[src/rtl/mu0_uart_tx_if.sv]
// MU0 bus signals seen by the serial transmitter: address/data/strobes in,
// status word and select back out to the top-level read mux.
interface mu0_uart_tx_if;
   logic [11:0] Address;
   logic [15:0] Data_out;
   logic        Wr;
   logic        Rd;
   logic [15:0] Rd_data;
   logic        Sel;

   modport master (output Address, Data_out, Wr, Rd, input Rd_data, Sel);
   modport slave  (input Address, Data_out, Wr, Rd, output Rd_data, Sel);
endinterface

[src/rtl/mu0_uart_tx.sv]
// Memory-mapped 8N1 serial transmitter on the MU0 bus with a small byte FIFO.
// Define UART_PARITY_EN to add an even-parity bit between the data and stop bits.
module mu0_uart_tx #(
   parameter logic [11:0] ADDR_DATA    = 12'hFF0,
   parameter logic [11:0] ADDR_STATUS  = 12'hFF1,
   parameter int          CLKS_PER_BIT = 16,
   parameter int          FIFO_AW      = 2
) (
   input  logic           Clk,
   input  logic           Reset,
   mu0_uart_tx_if.slave   bus,
   output logic           Tx,
   output logic           Busy
);
   localparam int DEPTH = 2 ** FIFO_AW;
   localparam int BW    = $clog2(CLKS_PER_BIT);

   typedef enum logic [2:0] {
      S_IDLE,
      S_START,
      S_DATA,
`ifdef UART_PARITY_EN
      S_PARITY,
`endif
      S_STOP
   } state_t;

   logic [7:0]         fifo_mem [DEPTH];
   logic [FIFO_AW-1:0] wr_ptr_reg;
   logic [FIFO_AW-1:0] rd_ptr_reg;
   logic [FIFO_AW:0]   count_reg;
   logic               overflow_reg;
   state_t             state_reg;
   logic [BW-1:0]      baud_reg;
   logic [2:0]         bit_reg;
   logic [7:0]         shift_reg;
   logic               parity_reg;
   logic               tx_reg;

   logic       push_req;
   logic       push_ok;
   logic       pop;
   logic       status_rd;
   logic       full;
   logic       baud_done;
   logic [7:0] head;
   logic       unused_hi;

   assign push_req  = bus.Wr && (bus.Address == ADDR_DATA);
   assign status_rd = bus.Rd && (bus.Address == ADDR_STATUS);
   assign full      = (count_reg == (FIFO_AW + 1)'(DEPTH));
   assign baud_done = (baud_reg == BW'(CLKS_PER_BIT - 1));
   assign head      = fifo_mem[rd_ptr_reg];
   assign unused_hi = ^bus.Data_out[15:8];

   // Pops are decided from registered count only, so a fresh push waits one edge.
   assign pop     = (count_reg != '0) &&
                    ((state_reg == S_IDLE) || ((state_reg == S_STOP) && baud_done));
   assign push_ok = push_req && (!full || pop);

   assign Busy        = (state_reg != S_IDLE) || (count_reg != '0);
   assign Tx          = tx_reg;
   assign bus.Sel     = status_rd;
   assign bus.Rd_data = status_rd ? {13'b0, overflow_reg, full, Busy} : 16'h0000;

   always_ff @(posedge Clk) begin
      if (push_ok)
         fifo_mem[wr_ptr_reg] <= bus.Data_out[7:0];
   end

   always_ff @(posedge Clk) begin
      if (Reset) begin
         wr_ptr_reg   <= '0;
         rd_ptr_reg   <= '0;
         count_reg    <= '0;
         overflow_reg <= 1'b0;
         state_reg    <= S_IDLE;
         baud_reg     <= '0;
         bit_reg      <= '0;
         shift_reg    <= '0;
         parity_reg   <= 1'b0;
         tx_reg       <= 1'b1;
      end else begin
         if (push_ok)
            wr_ptr_reg <= wr_ptr_reg + 1'b1;
         if (pop)
            rd_ptr_reg <= rd_ptr_reg + 1'b1;
         case ({push_ok, pop})
            2'b10:   count_reg <= count_reg + 1'b1;
            2'b01:   count_reg <= count_reg - 1'b1;
            default: count_reg <= count_reg;
         endcase

         // A dropped byte on the same edge as a status read keeps the flag set.
         if (push_req && full && !pop)
            overflow_reg <= 1'b1;
         else if (status_rd)
            overflow_reg <= 1'b0;

         if (state_reg == S_IDLE) begin
            baud_reg <= '0;
            tx_reg   <= 1'b1;
            if (pop) begin
               shift_reg  <= head;
               parity_reg <= ^head;
               bit_reg    <= '0;
               tx_reg     <= 1'b0;
               state_reg  <= S_START;
            end
         end else if (!baud_done) begin
            baud_reg <= baud_reg + 1'b1;
         end else begin
            baud_reg <= '0;
            case (state_reg)
               S_START: begin
                  tx_reg    <= shift_reg[0];
                  state_reg <= S_DATA;
               end
               S_DATA: begin
                  if (bit_reg == 3'd7) begin
`ifdef UART_PARITY_EN
                     tx_reg    <= parity_reg;
                     state_reg <= S_PARITY;
`else
                     tx_reg    <= 1'b1;
                     state_reg <= S_STOP;
`endif
                  end else begin
                     bit_reg   <= bit_reg + 1'b1;
                     shift_reg <= shift_reg >> 1;
                     tx_reg    <= shift_reg[1];
                  end
               end
`ifdef UART_PARITY_EN
               S_PARITY: begin
                  tx_reg    <= 1'b1;
                  state_reg <= S_STOP;
               end
`endif
               S_STOP: begin
                  // Chain straight into the next start bit when bytes are waiting.
                  if (pop) begin
                     shift_reg  <= head;
                     parity_reg <= ^head;
                     bit_reg    <= '0;
                     tx_reg     <= 1'b0;
                     state_reg  <= S_START;
                  end else begin
                     tx_reg    <= 1'b1;
                     state_reg <= S_IDLE;
                  end
               end
               default: begin
                  tx_reg    <= 1'b1;
                  state_reg <= S_IDLE;
               end
            endcase
         end
      end
   end
endmodule

[src/flat_wrapper.sv]
// flat-port wrapper written by rule: the top's interface ports become plain ports
module mu0_uart_tx_flat 
#(
   parameter logic [11:0] ADDR_DATA    = 12'hFF0,
   parameter logic [11:0] ADDR_STATUS  = 12'hFF1,
   parameter int          CLKS_PER_BIT = 16,
   parameter int          FIFO_AW      = 2
)
  (Clk, Reset, Tx, Busy, bus_Address, bus_Data_out, bus_Wr, bus_Rd, bus_Rd_data, bus_Sel);
  mu0_uart_tx_if bus_i ();
  input  logic Clk;
  input  logic Reset;
  output logic Tx;
  output logic Busy;
  input wire logic [$bits(bus_i.Address)-1:0] bus_Address;
  input wire logic [$bits(bus_i.Data_out)-1:0] bus_Data_out;
  input wire logic [$bits(bus_i.Wr)-1:0] bus_Wr;
  input wire logic [$bits(bus_i.Rd)-1:0] bus_Rd;
  output wire logic [$bits(bus_i.Rd_data)-1:0] bus_Rd_data;
  output wire logic [$bits(bus_i.Sel)-1:0] bus_Sel;
  assign bus_i.Address = bus_Address;
  assign bus_i.Data_out = bus_Data_out;
  assign bus_i.Wr = bus_Wr;
  assign bus_i.Rd = bus_Rd;
  assign bus_Rd_data = bus_i.Rd_data;
  assign bus_Sel = bus_i.Sel;
  mu0_uart_tx #(.ADDR_DATA(ADDR_DATA), .ADDR_STATUS(ADDR_STATUS), .CLKS_PER_BIT(CLKS_PER_BIT), .FIFO_AW(FIFO_AW)) u_core (.Clk(Clk), .Reset(Reset), .bus(bus_i), .Tx(Tx), .Busy(Busy));
endmodule
[config.mk]
export PLATFORM = ihp-sg13g2
export DESIGN_NAME = mu0_uart_tx_flat
export DESIGN_NICKNAME = d
export VERILOG_FILES = /design/src/rtl/mu0_uart_tx_if.sv /design/src/rtl/mu0_uart_tx.sv /design/src/flat_wrapper.sv
export SDC_FILE = /design/constraint.sdc
export NUM_CORES = 1
export LEC_CHECK = 0
export BUFFER_PORTS_ARGS = -buffer_cell sg13g2_buf_2
export CORE_ASPECT_RATIO = 2
export CORE_MARGIN = 25
export CORE_UTILIZATION = 55
export DETAILED_ROUTE_END_ITERATION = 10
export PLACE_DENSITY = 0.79
export SYNTH_ARGS = -nofsm -noshare
export SYNTH_HDL_FRONTEND = slang
export SYNTH_SLANG_ARGS = --single-unit
export TNS_END_PERCENT = 1
[constraint.sdc]
create_clock -name Clk -period 1.8 [get_ports Clk]
set_input_delay 0.18 -clock Clk [delete_from_list [all_inputs] [get_ports Clk]]
set_output_delay 0.18 -clock Clk [all_outputs]
set_load 0.05 [all_outputs]
=== Word-level counts from Yosys, hierarchy flattened ===
Memory sizes are Yosys's and may differ from the RTL's. A register that Yosys moved wholly into a read port is not among the register bits.
Cells that the tools add are included.

* Logic and storage cells: 80
* Input bits: 32
* Register bits: 27
* Bits in writable memories: 32
* Memories: 1
* Output and inout bits: 19

{| class="wikitable"
|+ Memories
! memory !! depth !! bits a word !! rd ports !! clocked after memory_dff !! write ports !! line !! RTL
|-
| u_core.fifo_mem || 4 || 8 || 1 || 1 || 1 || mu0_uart_tx.sv:28 || <nowiki>logic [7:0] fifo_mem [DEPTH];</nowiki>
|}

* Reductions and logical operators: 22
* Add/sub/neg operators: 6
* Mux-type cells: 29
* Eq/ne operators: 13

{| class="wikitable"
|+ Operator list
! cell !! number
|-
| two-way mux 8 bit || 4
|-
| two-way mux 3 bit || 9
|-
| equality test 12 bit, second input constant || 2
|-
| one-hot mux 8 bit (2 select lines) || 1
|-
| one-hot mux 3 bit (2 select lines) || 2
|-
| two-way mux 1 bit || 9
|-
| one-hot mux 3 bit (3 select lines) || 1
|-
| nonzero test 3 bit || 3
|-
| logical AND 1 bit || 7
|-
| adder 3 x 1 -> 3 bit, second input constant || 2
|-
| equality test 3 x 2 -> 1 bit, second input constant || 2
|-
| equality test 3 bit, second input constant || 2
|-
| AND reduction 3 bit || 2
|-
| nonzero test 2 bit || 3
|-
| adder 2 x 1 -> 2 bit, second input constant || 2
|-
| adder 4 x 1 -> 4 bit, second input constant || 1
|-
| equality test 4 bit, second input constant || 1
|-
| two-way mux 2 bit || 2
|-
| equality test 3 x 1 -> 1 bit, second input constant || 1
|-
| zero test 3 bit || 1
|-
| logical OR 1 bit || 3
|-
| != test 3 x 1 -> 1 bit, second input constant || 1
|-
| != test 3 x 2 -> 1 bit, second input constant || 1
|-
| one-hot mux 1 bit (3 select lines) || 1
|-
| 6 further kinds || 7
|}

=== Longest topological paths before layout ===
Gate-level depths: netlist of run 1.

* Word-level depth: 8
* Mapped depth: 7
* Gate-level depth less buffers: 5

=== Worst setup path before layout of run 1 ===
Ideal clock, no wire load.

* Path type: register -> register
* Start: register u_core.baud_reg[1]
* End: memory u_core.fifo_mem[0][0]
* Period minus slack after synthesis: 1,356 ps
* Arrival: 1,234 ps
* Setup slack: 444 ps
* Path buffers: 1
* Stages on the path, launching flop included: 7
* Required time: 1,678 ps
* Library setup time: 122 ps
* Cell sequence: dfrbpq_1 -> and4_2 -> a21o_1 -> buf_8 -> nor2_2 -> nor4_2 -> mux2_1

* Word-level cells in the longest chain between the ends: 8

{| class="wikitable"
|+ RTL lines
! item !! line !! RTL
|-
| from (decl) || mu0_uart_tx.sv:34 || <nowiki>logic [BW-1:0] baud_reg;</nowiki>
|-
| from (signal assigned) || mu0_uart_tx.sv:111 || <nowiki>baud_reg <= baud_reg + 1'b1;</nowiki>
|-
| equality test 4 bit || mu0_uart_tx.sv:52 || <nowiki>assign baud_done = (baud_reg == BW'(CLKS_PER_BIT - 1));</nowiki>
|-
| logical AND 1 bit || mu0_uart_tx.sv:58 || <nowiki>((state_reg == S_IDLE) || ((state_reg == S_STOP) && baud_done));</nowiki>
|-
| logical OR 1 bit || mu0_uart_tx.sv:58 ||
|-
| logical AND 1 bit || mu0_uart_tx.sv:57 || <nowiki>assign pop = (count_reg != '0) &&</nowiki>
|-
| logical OR 1 bit || mu0_uart_tx.sv:59 || <nowiki>assign push_ok = push_req && (!full || pop);</nowiki>
|-
| logical AND 1 bit || mu0_uart_tx.sv:59 ||
|-
| two-way mux 1 bit || mu0_uart_tx.sv:67 || <nowiki>if (push_ok)</nowiki>
|-
| two-way mux 1 bit (not written as such) || mu0_uart_tx.sv:68 || <nowiki>fifo_mem[wr_ptr_reg] <= bus.Data_out[7:0];</nowiki>
|-
| to (decl) || mu0_uart_tx.sv:28 ||
|}

Every way passes these cells.

=== Worst setup path in the final report of run 1 ===
* Start: register u_core.baud_reg[0]
* End: memory u_core.fifo_mem[0][1]

The elaborated chain is that of the path after synthesis.

==> results of run 1 <==
## critical path: stages, from the launching register on
cell      delay (ns)
dfrbpq_1        0.25
and4_2          0.25
a21o_1          0.21
nor2_2          0.10
nor4_2          0.13
buf_2           0.20
mux2_1          0.20
## cells by family (layout without fill, tap and decap cells)
logic type,after synthesis,count (layout),share of synthesized area [%]
buffers and inverters,31,69,4.61
AOI/OAI and AO/OA,32,32,5.76
xor gates and xnor gates,7,7,1.83
DFF,60,60,53.0
other,2,73,0.262
and+or+nand+nor,99,99,16.9
muxes,45,45,17.6
## power by group through the flow
stage / Clock [mW] / Combinational, mW / Sequential (mW)
2_1_floorplan: 0 / 0.733 / 2.11
3_3_place_gp: 0 / 0.857 / 2.16
3_5_place_dp: 0 / 0.866 / 2.17
4_1_cts: 1.83 / 0.876 / 2.15
5_1_grt: 1.89 / 0.974 / 2.17
6_report: 1.81 / 0.878 / 2.15
## layer usage
metal / global-route usage [%] / vias up / part of all wire [%]
Metal2: 18.7 / 1023 / 59
Metal4: 0 / 0 / 5.2
Metal5: 0 / - / 0
Metal1: - / 1178 / -
Metal3: 7.79 / 83 / 36
## cell usage in the layout, fill, tap and decap left out, types with 2 or more instances in the layout
cell type	synthesis	layout
dfrbpq_1	60	60
tiehi	1	60
mux2_1	37	37
nor2_1	34	34
buf_2	1	31
buf_16	0	16
tielo	1	13
a21oi_1	12	12
buf_1	21	11
nor3_1	10	10
inv_1	6	10
o21ai_1	10	10
nand2_1	9	9
mux4_1	8	8
a22oi_1	6	6
nor4_1	6	6
and4_1	5	5
nand4_1	5	5
and2_1	5	5
xor2_1	5	5
nor2b_1	4	4
nand3_1	4	4
nor2_2	3	3
nand2b_1	3	3
and3_1	2	2
and4_2	2	2
xnor2_1	2	2
a21o_1	2	2
nor4_2	2	2
a221oi_1	2	2
## synthesized netlist by cell type (2+ instances only)
cell type | instances | area share (%)
dfrbpq_1 | 60 | 53
mux2_1 | 37 | 12
nor2_1 | 34 | 4.5
buf_1 | 21 | 2.7
a21oi_1 | 12 | 2.0
nor3_1 | 10 | 1.6
o21ai_1 | 10 | 1.6
nand2_1 | 9 | 1.2
mux4_1 | 8 | 5.5
a22oi_1 | 6 | 1.2
inv_1 | 6 | 0.59
nor4_1 | 6 | 1.2
and2_1 | 5 | 0.82
and4_1 | 5 | 1.3
nand4_1 | 5 | 0.98
xor2_1 | 5 | 1.3
nand3_1 | 4 | 0.65
nor2b_1 | 4 | 0.65
nand2b_1 | 3 | 0.49
nor2_2 | 3 | 0.59
a21o_1 | 2 | 0.46
a221oi_1 | 2 | 0.52
and3_1 | 2 | 0.46
and4_2 | 2 | 0.59
buf_8 | 2 | 0.85
nor4_2 | 2 | 0.79
xnor2_1 | 2 | 0.52
## stage by stage
stage                     std cells  power [mW]
after floorplan                 347        2.84
after global placement          364        3.02
after detailed placement        364        3.03
after CTS                       385        4.86
after global routing            385        5.03
final                           385        4.84
## cell type report
cell class / count / area share (%)
tie cells: 73 / 7.60
multi-input cells: 183 / 33.5
clock buffers: 17 / 10.8
flip-flops and latches: 60 / 42.2
inverters: 6 / 0.469
repair buffers: 42 / 5.18
clock inverters: 4 / 0.312
## how the worst min path moves through the flow
stage	from	end	slack, ns	cells after the start
5_1_grt	Reset	u_core.baud_reg[0]	0.08	2
6_report	Reset	u_core.baud_reg[0]	0.09	2
2_1_floorplan	u_core.bit_reg[1]	u_core.bit_reg[1]	0.28	2
3_3_place_gp	u_core.bit_reg[1]	u_core.bit_reg[1]	0.29	2
4_1_cts	Reset	u_core.baud_reg[0]	0.07	2
3_5_place_dp	u_core.bit_reg[2]	u_core.bit_reg[2]	0.30	2
==> metrics, run 1 <==
max-fanout violation count 1; routed length on Metal2 5.75 mm; Top FF cell, synth dfrbpq_1; kind of critical path reg2reg; crit path time final 1.46 ns; DP Wirelength 7.54 mm; sequential cell area 2940 µm²; Setup Fix Bufs, Post-CTS 0; Netlist cell types 36; Cells after Synth 276; FF-to-FF path depth 6; clock sink count 60; CTS tree built; DR WL/cell 25.2 µm; Metal4 wire length 504 µm; Antenna Nets Post-Route 0; R2R setup slack 0.34 ns; Reg clk slew, reported paths 0.03 ns; Starting DRT DRC Count 134; Sw Pwr 1.08 mW; share of cells above drive strength 1 14.8%; post-route DRC violation count 0; n_taps 0; crit path max fanout 8; CTS H-tree depth 4; Die Span Y 192 µm; hold_ws 0.0859 ns; Synth Cell Area 5540 µm²; Min-Delay Path Class in2reg; via count of the first global-routing pass 2270; Critical path origin u_core.baud_reg[0]; maximum vdd drop 6050 µV; core region area 9870 µm²; Worst Path Required 1.97 ns; Worst-Margin Slew 0.430 ns; Combinational Power Share 18.1%; pre-CTS setup slack 0.322 ns; Antenna diodes 0; Cell Pwr Density 694 nW/µm²; Clock Skew 0.00352 ns; final worst-path cycle share 81.0%; cts repair resizes 0; DIE AREA 23200 µm²; Max Clock Freq 686 MHz; fin nets 415; DR pass1 iterations 4; sequential share of power 44.4%; first-pass GRT wire length 15.5 mm; failing checks max-fanout violations; Rel. slew slack 82.9%; switch share 22.2%; Area Overhead vs Synth 25.7%; critical path arrival 1.62 ns; Startpoint Class register; post-route cell area 6970 µm²; Seq cells post-synth 60; clk root buf buf_8; Vias/cell 5.93; Starting Density 56.2%; Total GRT Usage 6.31%; # fillers 430; register area share after synthesis 53.0%; largest net degree at the start of global routing 17; hold_buf cts 0; status finished with violations; RSZ-0062 raised after global routing false; leakage power 230 nW; reg2reg end u_core.fifo_mem[0][1]; Metal3 WL 3.45 mm; Bufs on Longest Clock Path 2; # setup viols final 0; Internal Power 3.76 mW; Final WS setup 0.342 ns; placed cell areas 6200 µm²; die outline width 121 µm; worst setup path end u_core.fifo_mem[0][1]; number of hold violations in the final report 0; Slew Viols, Final 0; initial antenna violation count 0; I/O pins 51; Rows 37; max-cap violation count 0; Vias 2284; GRT overflow 0; Finished Core Util 70.6%; CP endpoint kind register; r2r startpoint u_core.baud_reg[0]; later-pin clock latency in the skew report 0.29 ns; Multi-input gate area 2340 µm²; Port Buffers 29; setup_tns 0 ns; Final Routed Wirelength 9.71 mm; Placer Congestion 0.543; yosys warns 1; Synth Area per Inst 20.1 µm²; Clock power frac 37.4%; Inserted Clock Buffers 17; max FFs per register 32
Note: power is estimated with default switching activity, not from simulation.
==> run 2: changes to the inputs <==
--- a/config.mk
+++ b/config.mk
@@ -5,12 +5,13 @@
 export SDC_FILE = /design/constraint.sdc
 export NUM_CORES = 1
 export LEC_CHECK = 0
+export ABC_AREA = 1
 export BUFFER_PORTS_ARGS = -buffer_cell sg13g2_buf_2
 export CORE_ASPECT_RATIO = 2
 export CORE_MARGIN = 25
-export CORE_UTILIZATION = 55
+export CORE_UTILIZATION = 51
 export DETAILED_ROUTE_END_ITERATION = 10
-export PLACE_DENSITY = 0.79
+export PLACE_DENSITY = 0.77
 export SYNTH_ARGS = -nofsm -noshare
 export SYNTH_HDL_FRONTEND = slang
 export SYNTH_SLANG_ARGS = --single-unit
==> constraint.sdc (replaced) <==
create_clock -name Clk -period 1.3 [get_ports Clk]
set_input_delay 0.13 -clock Clk [delete_from_list [all_inputs] [get_ports Clk]]
set_output_delay 0.13 -clock Clk [all_outputs]
set_load 0.05 [all_outputs]
==> run 2 against run 1 <==
Effect of this change:
- the flow still finishes with violations (max-fanout violations)
- clock power rose by 39%
- flip-flop and latch count did not move
- sequential share of layout area fell by 0.93 points
- synthesized cell count rose by 33%
- global-route usage fell by 0.23 points
- sequential power rose by 33%
- critical path depth rose by 4
- utilization fell by 2.6 points
- count of clock-buffer cells in the layout did not move
- critical endpoint is now u_core.shift_reg[0]
==> metrics, run 2 <==
via count of the first global-routing pass 2544; number of hold violations in the final report 0; maximum vdd drop 10000 µV; Placer Congestion 0.527; Min-Delay Path Class in2reg; Max Clock Freq 816 MHz; Synth area leaders dfrbpq_1 (53%), o21ai_1 (9.9%), nand2_1 (8.3%), a21oi_1 (4.9%), nor2_1 (4.1%); RSZ-0062 raised after global routing true; CTS H-tree depth 4; count leader, synth nand2_1; DP Wirelength 7.89 mm; later-pin clock latency in the skew report 0.29 ns; max-cap violation count 0; yosys warns 1; Commonest cells post-synth nand2_1 (63), dfrbpq_1 (60), o21ai_1 (60); crit path time final 1.23 ns; Starting Density 52.5%; failing checks max-fanout violations; Cells after Synth 366; Antenna diodes 0; post-route DRC violation count 0; Vias 2614; hold_ws 0.0677 ns; clock sink count 60; Synth Area per Inst 15.0 µm²; fin nets 524; Synth area leader dfrbpq_1; Seq cells post-synth 60; Antenna Nets Post-Route 0; GRT overflow 0; register area share after synthesis 53.4%; Worst Path Required 1.44 ns; I/O pins 51; kind of critical path reg2reg; Top FF cell, synth dfrbpq_1; Clock Skew 0.00473 ns; Reg clk slew, reported paths 0.03 ns; DIE AREA 24300 µm²; max-fanout violation count 1; Final WS setup 0.0749 ns; setup_tns 0 ns; # placed instances 467; Starting DRT DRC Count 131; clk root buf buf_8; Finished Core Util 68.0%; Synth Cell Area 5500 µm²; share of cells above drive strength 1 15.2%; Multi-input gate area 2050 µm²; status finished with violations; Rows 38; first-pass GRT wire length 16.3 mm; FF-to-FF path depth 10; Vias/cell 5.29; Netlist cell types 28; non-filler cells, final 494; CTS tree built; commonest non-fill, non-tap cells in the layout nand2_1 (63), o21ai_1 (60), tiehi (60); Area Overhead vs Synth 29.5%; Worst-Margin Slew 0.232 ns; Inserted Clock Buffers 17; max FFs per register 32; Synth top area share 53.4%; Port Buffers 29; crit path max fanout 7; # fillers 519; critical path arrival 1.37 ns; # setup viols final 0; core region area 10500 µm²; Rel. slew slack 90.8%; pre-CTS setup slack 0.0325 ns; Die Span Y 197 µm; Startpoint Class register; final worst-path cycle share 94.2%; Bufs on Longest Clock Path 2; CP endpoint kind register; commonest non-fill, non-tap cell in the layout nand2_1; Cell Pwr Density 915 nW/µm²; Final Routed Wirelength 10.0 mm; n_taps 0; DR pass1 iterations 4; largest net degree at the start of global routing 17; leakage power 255 nW; sequential cell area 2940 µm²; DR WL/cell 20.3 µm; die outline width 123 µm; hold path depth 3; Slew Viols, Final 0; Total GRT Usage 6.09%; initial antenna violation count 0
-- run 2: worst paths after layout --
check	start	to	slack, ns
setup reg to reg	u_core.state_reg[1]	u_core.shift_reg[0]	0.07
hold / removal	bus_Data_out[4]	u_core.fifo_mem[0][4]	0.07
hold reg to reg	u_core.baud_reg[0]	u_core.baud_reg[0]	0.27
setup / recovery	u_core.state_reg[1]	u_core.shift_reg[0]	0.07
-- run 2: routing by layer --
metal | GRT usage [%] | up-vias | share of wire (%) | wire [µm]
Metal4 | 0.0754 | 0 | 3.1 | 311
Metal1 | - | 1403 | - | -
Metal5 | 0 | - | 0 | 0
Metal2 | 17.6 | 1149 | 61 | 6090
Metal3 | 7.88 | 62 | 36 | 3610
-- run 2: cell type report --
cell class	count	share of cell area, %
clock inverter	4	0.305
inverter	43	3.44
timing repair buffer	62	8.32
tie	73	7.43
multi-input combinational	235	28.8
sequential	60	41.2
clock buffer	17	10.5
-- run 2: power by group --
| part | internal [mW] | switching [mW] | total (mW) |
|---|---|---|---|
| Sequential | 2.77 | 0.0986 | 2.87 |
| Combinational | 0.405 | 0.726 | 1.13 |
| Clock | 1.85 | 0.672 | 2.52 |
| Total | 5.03 | 1.50 | 6.52 |
-- run 2: what timing repair did --
action / 4_1_cts / 5_1_grt
hold endpoints to repair: 1 / 0
setup buffers: 0 / 5
hold buffers: 1 / 0
resized for setup: 0 / 6
endpoints found under the setup margin: 0 / 39
-- run 2: cell families (layout without fill, tap and decap cells) --
logic type             Yosys count  in the layout  share of synthesized area (%)
AND/OR/NAND/NOR                137            137                           20.2
AO/OA/AOI/OAI                   94             94                           15.7
buffers and inverters           69            126                           9.29
flip-flops                      60             60                           53.4
XOR/XNOR                         3              3                          0.791
other                            2             73                          0.264
multiplexers                     1              1                          0.330
-- run 2: metrics by stage --
stage	power [mW]	instance area, µm²
2_1_floorplan	3.65	6020
3_3_place_gp	3.91	6280
3_5_place_dp	3.95	6280
4_1_cts	6.49	7070
5_1_grt	6.80	7130
6_report	6.52	7130
-- run 2: critical path: stages (launching register included) --
cell and delay (ns):
dfrbpq_1 0.19, inv_1 0.08, nor2_2 0.10, nor2b_1 0.12
inv_1 0.05, nor2_1 0.09, inv_1 0.06, nand2_1 0.12
buf_1 0.11, nor2_1 0.04, nor3_1 0.13
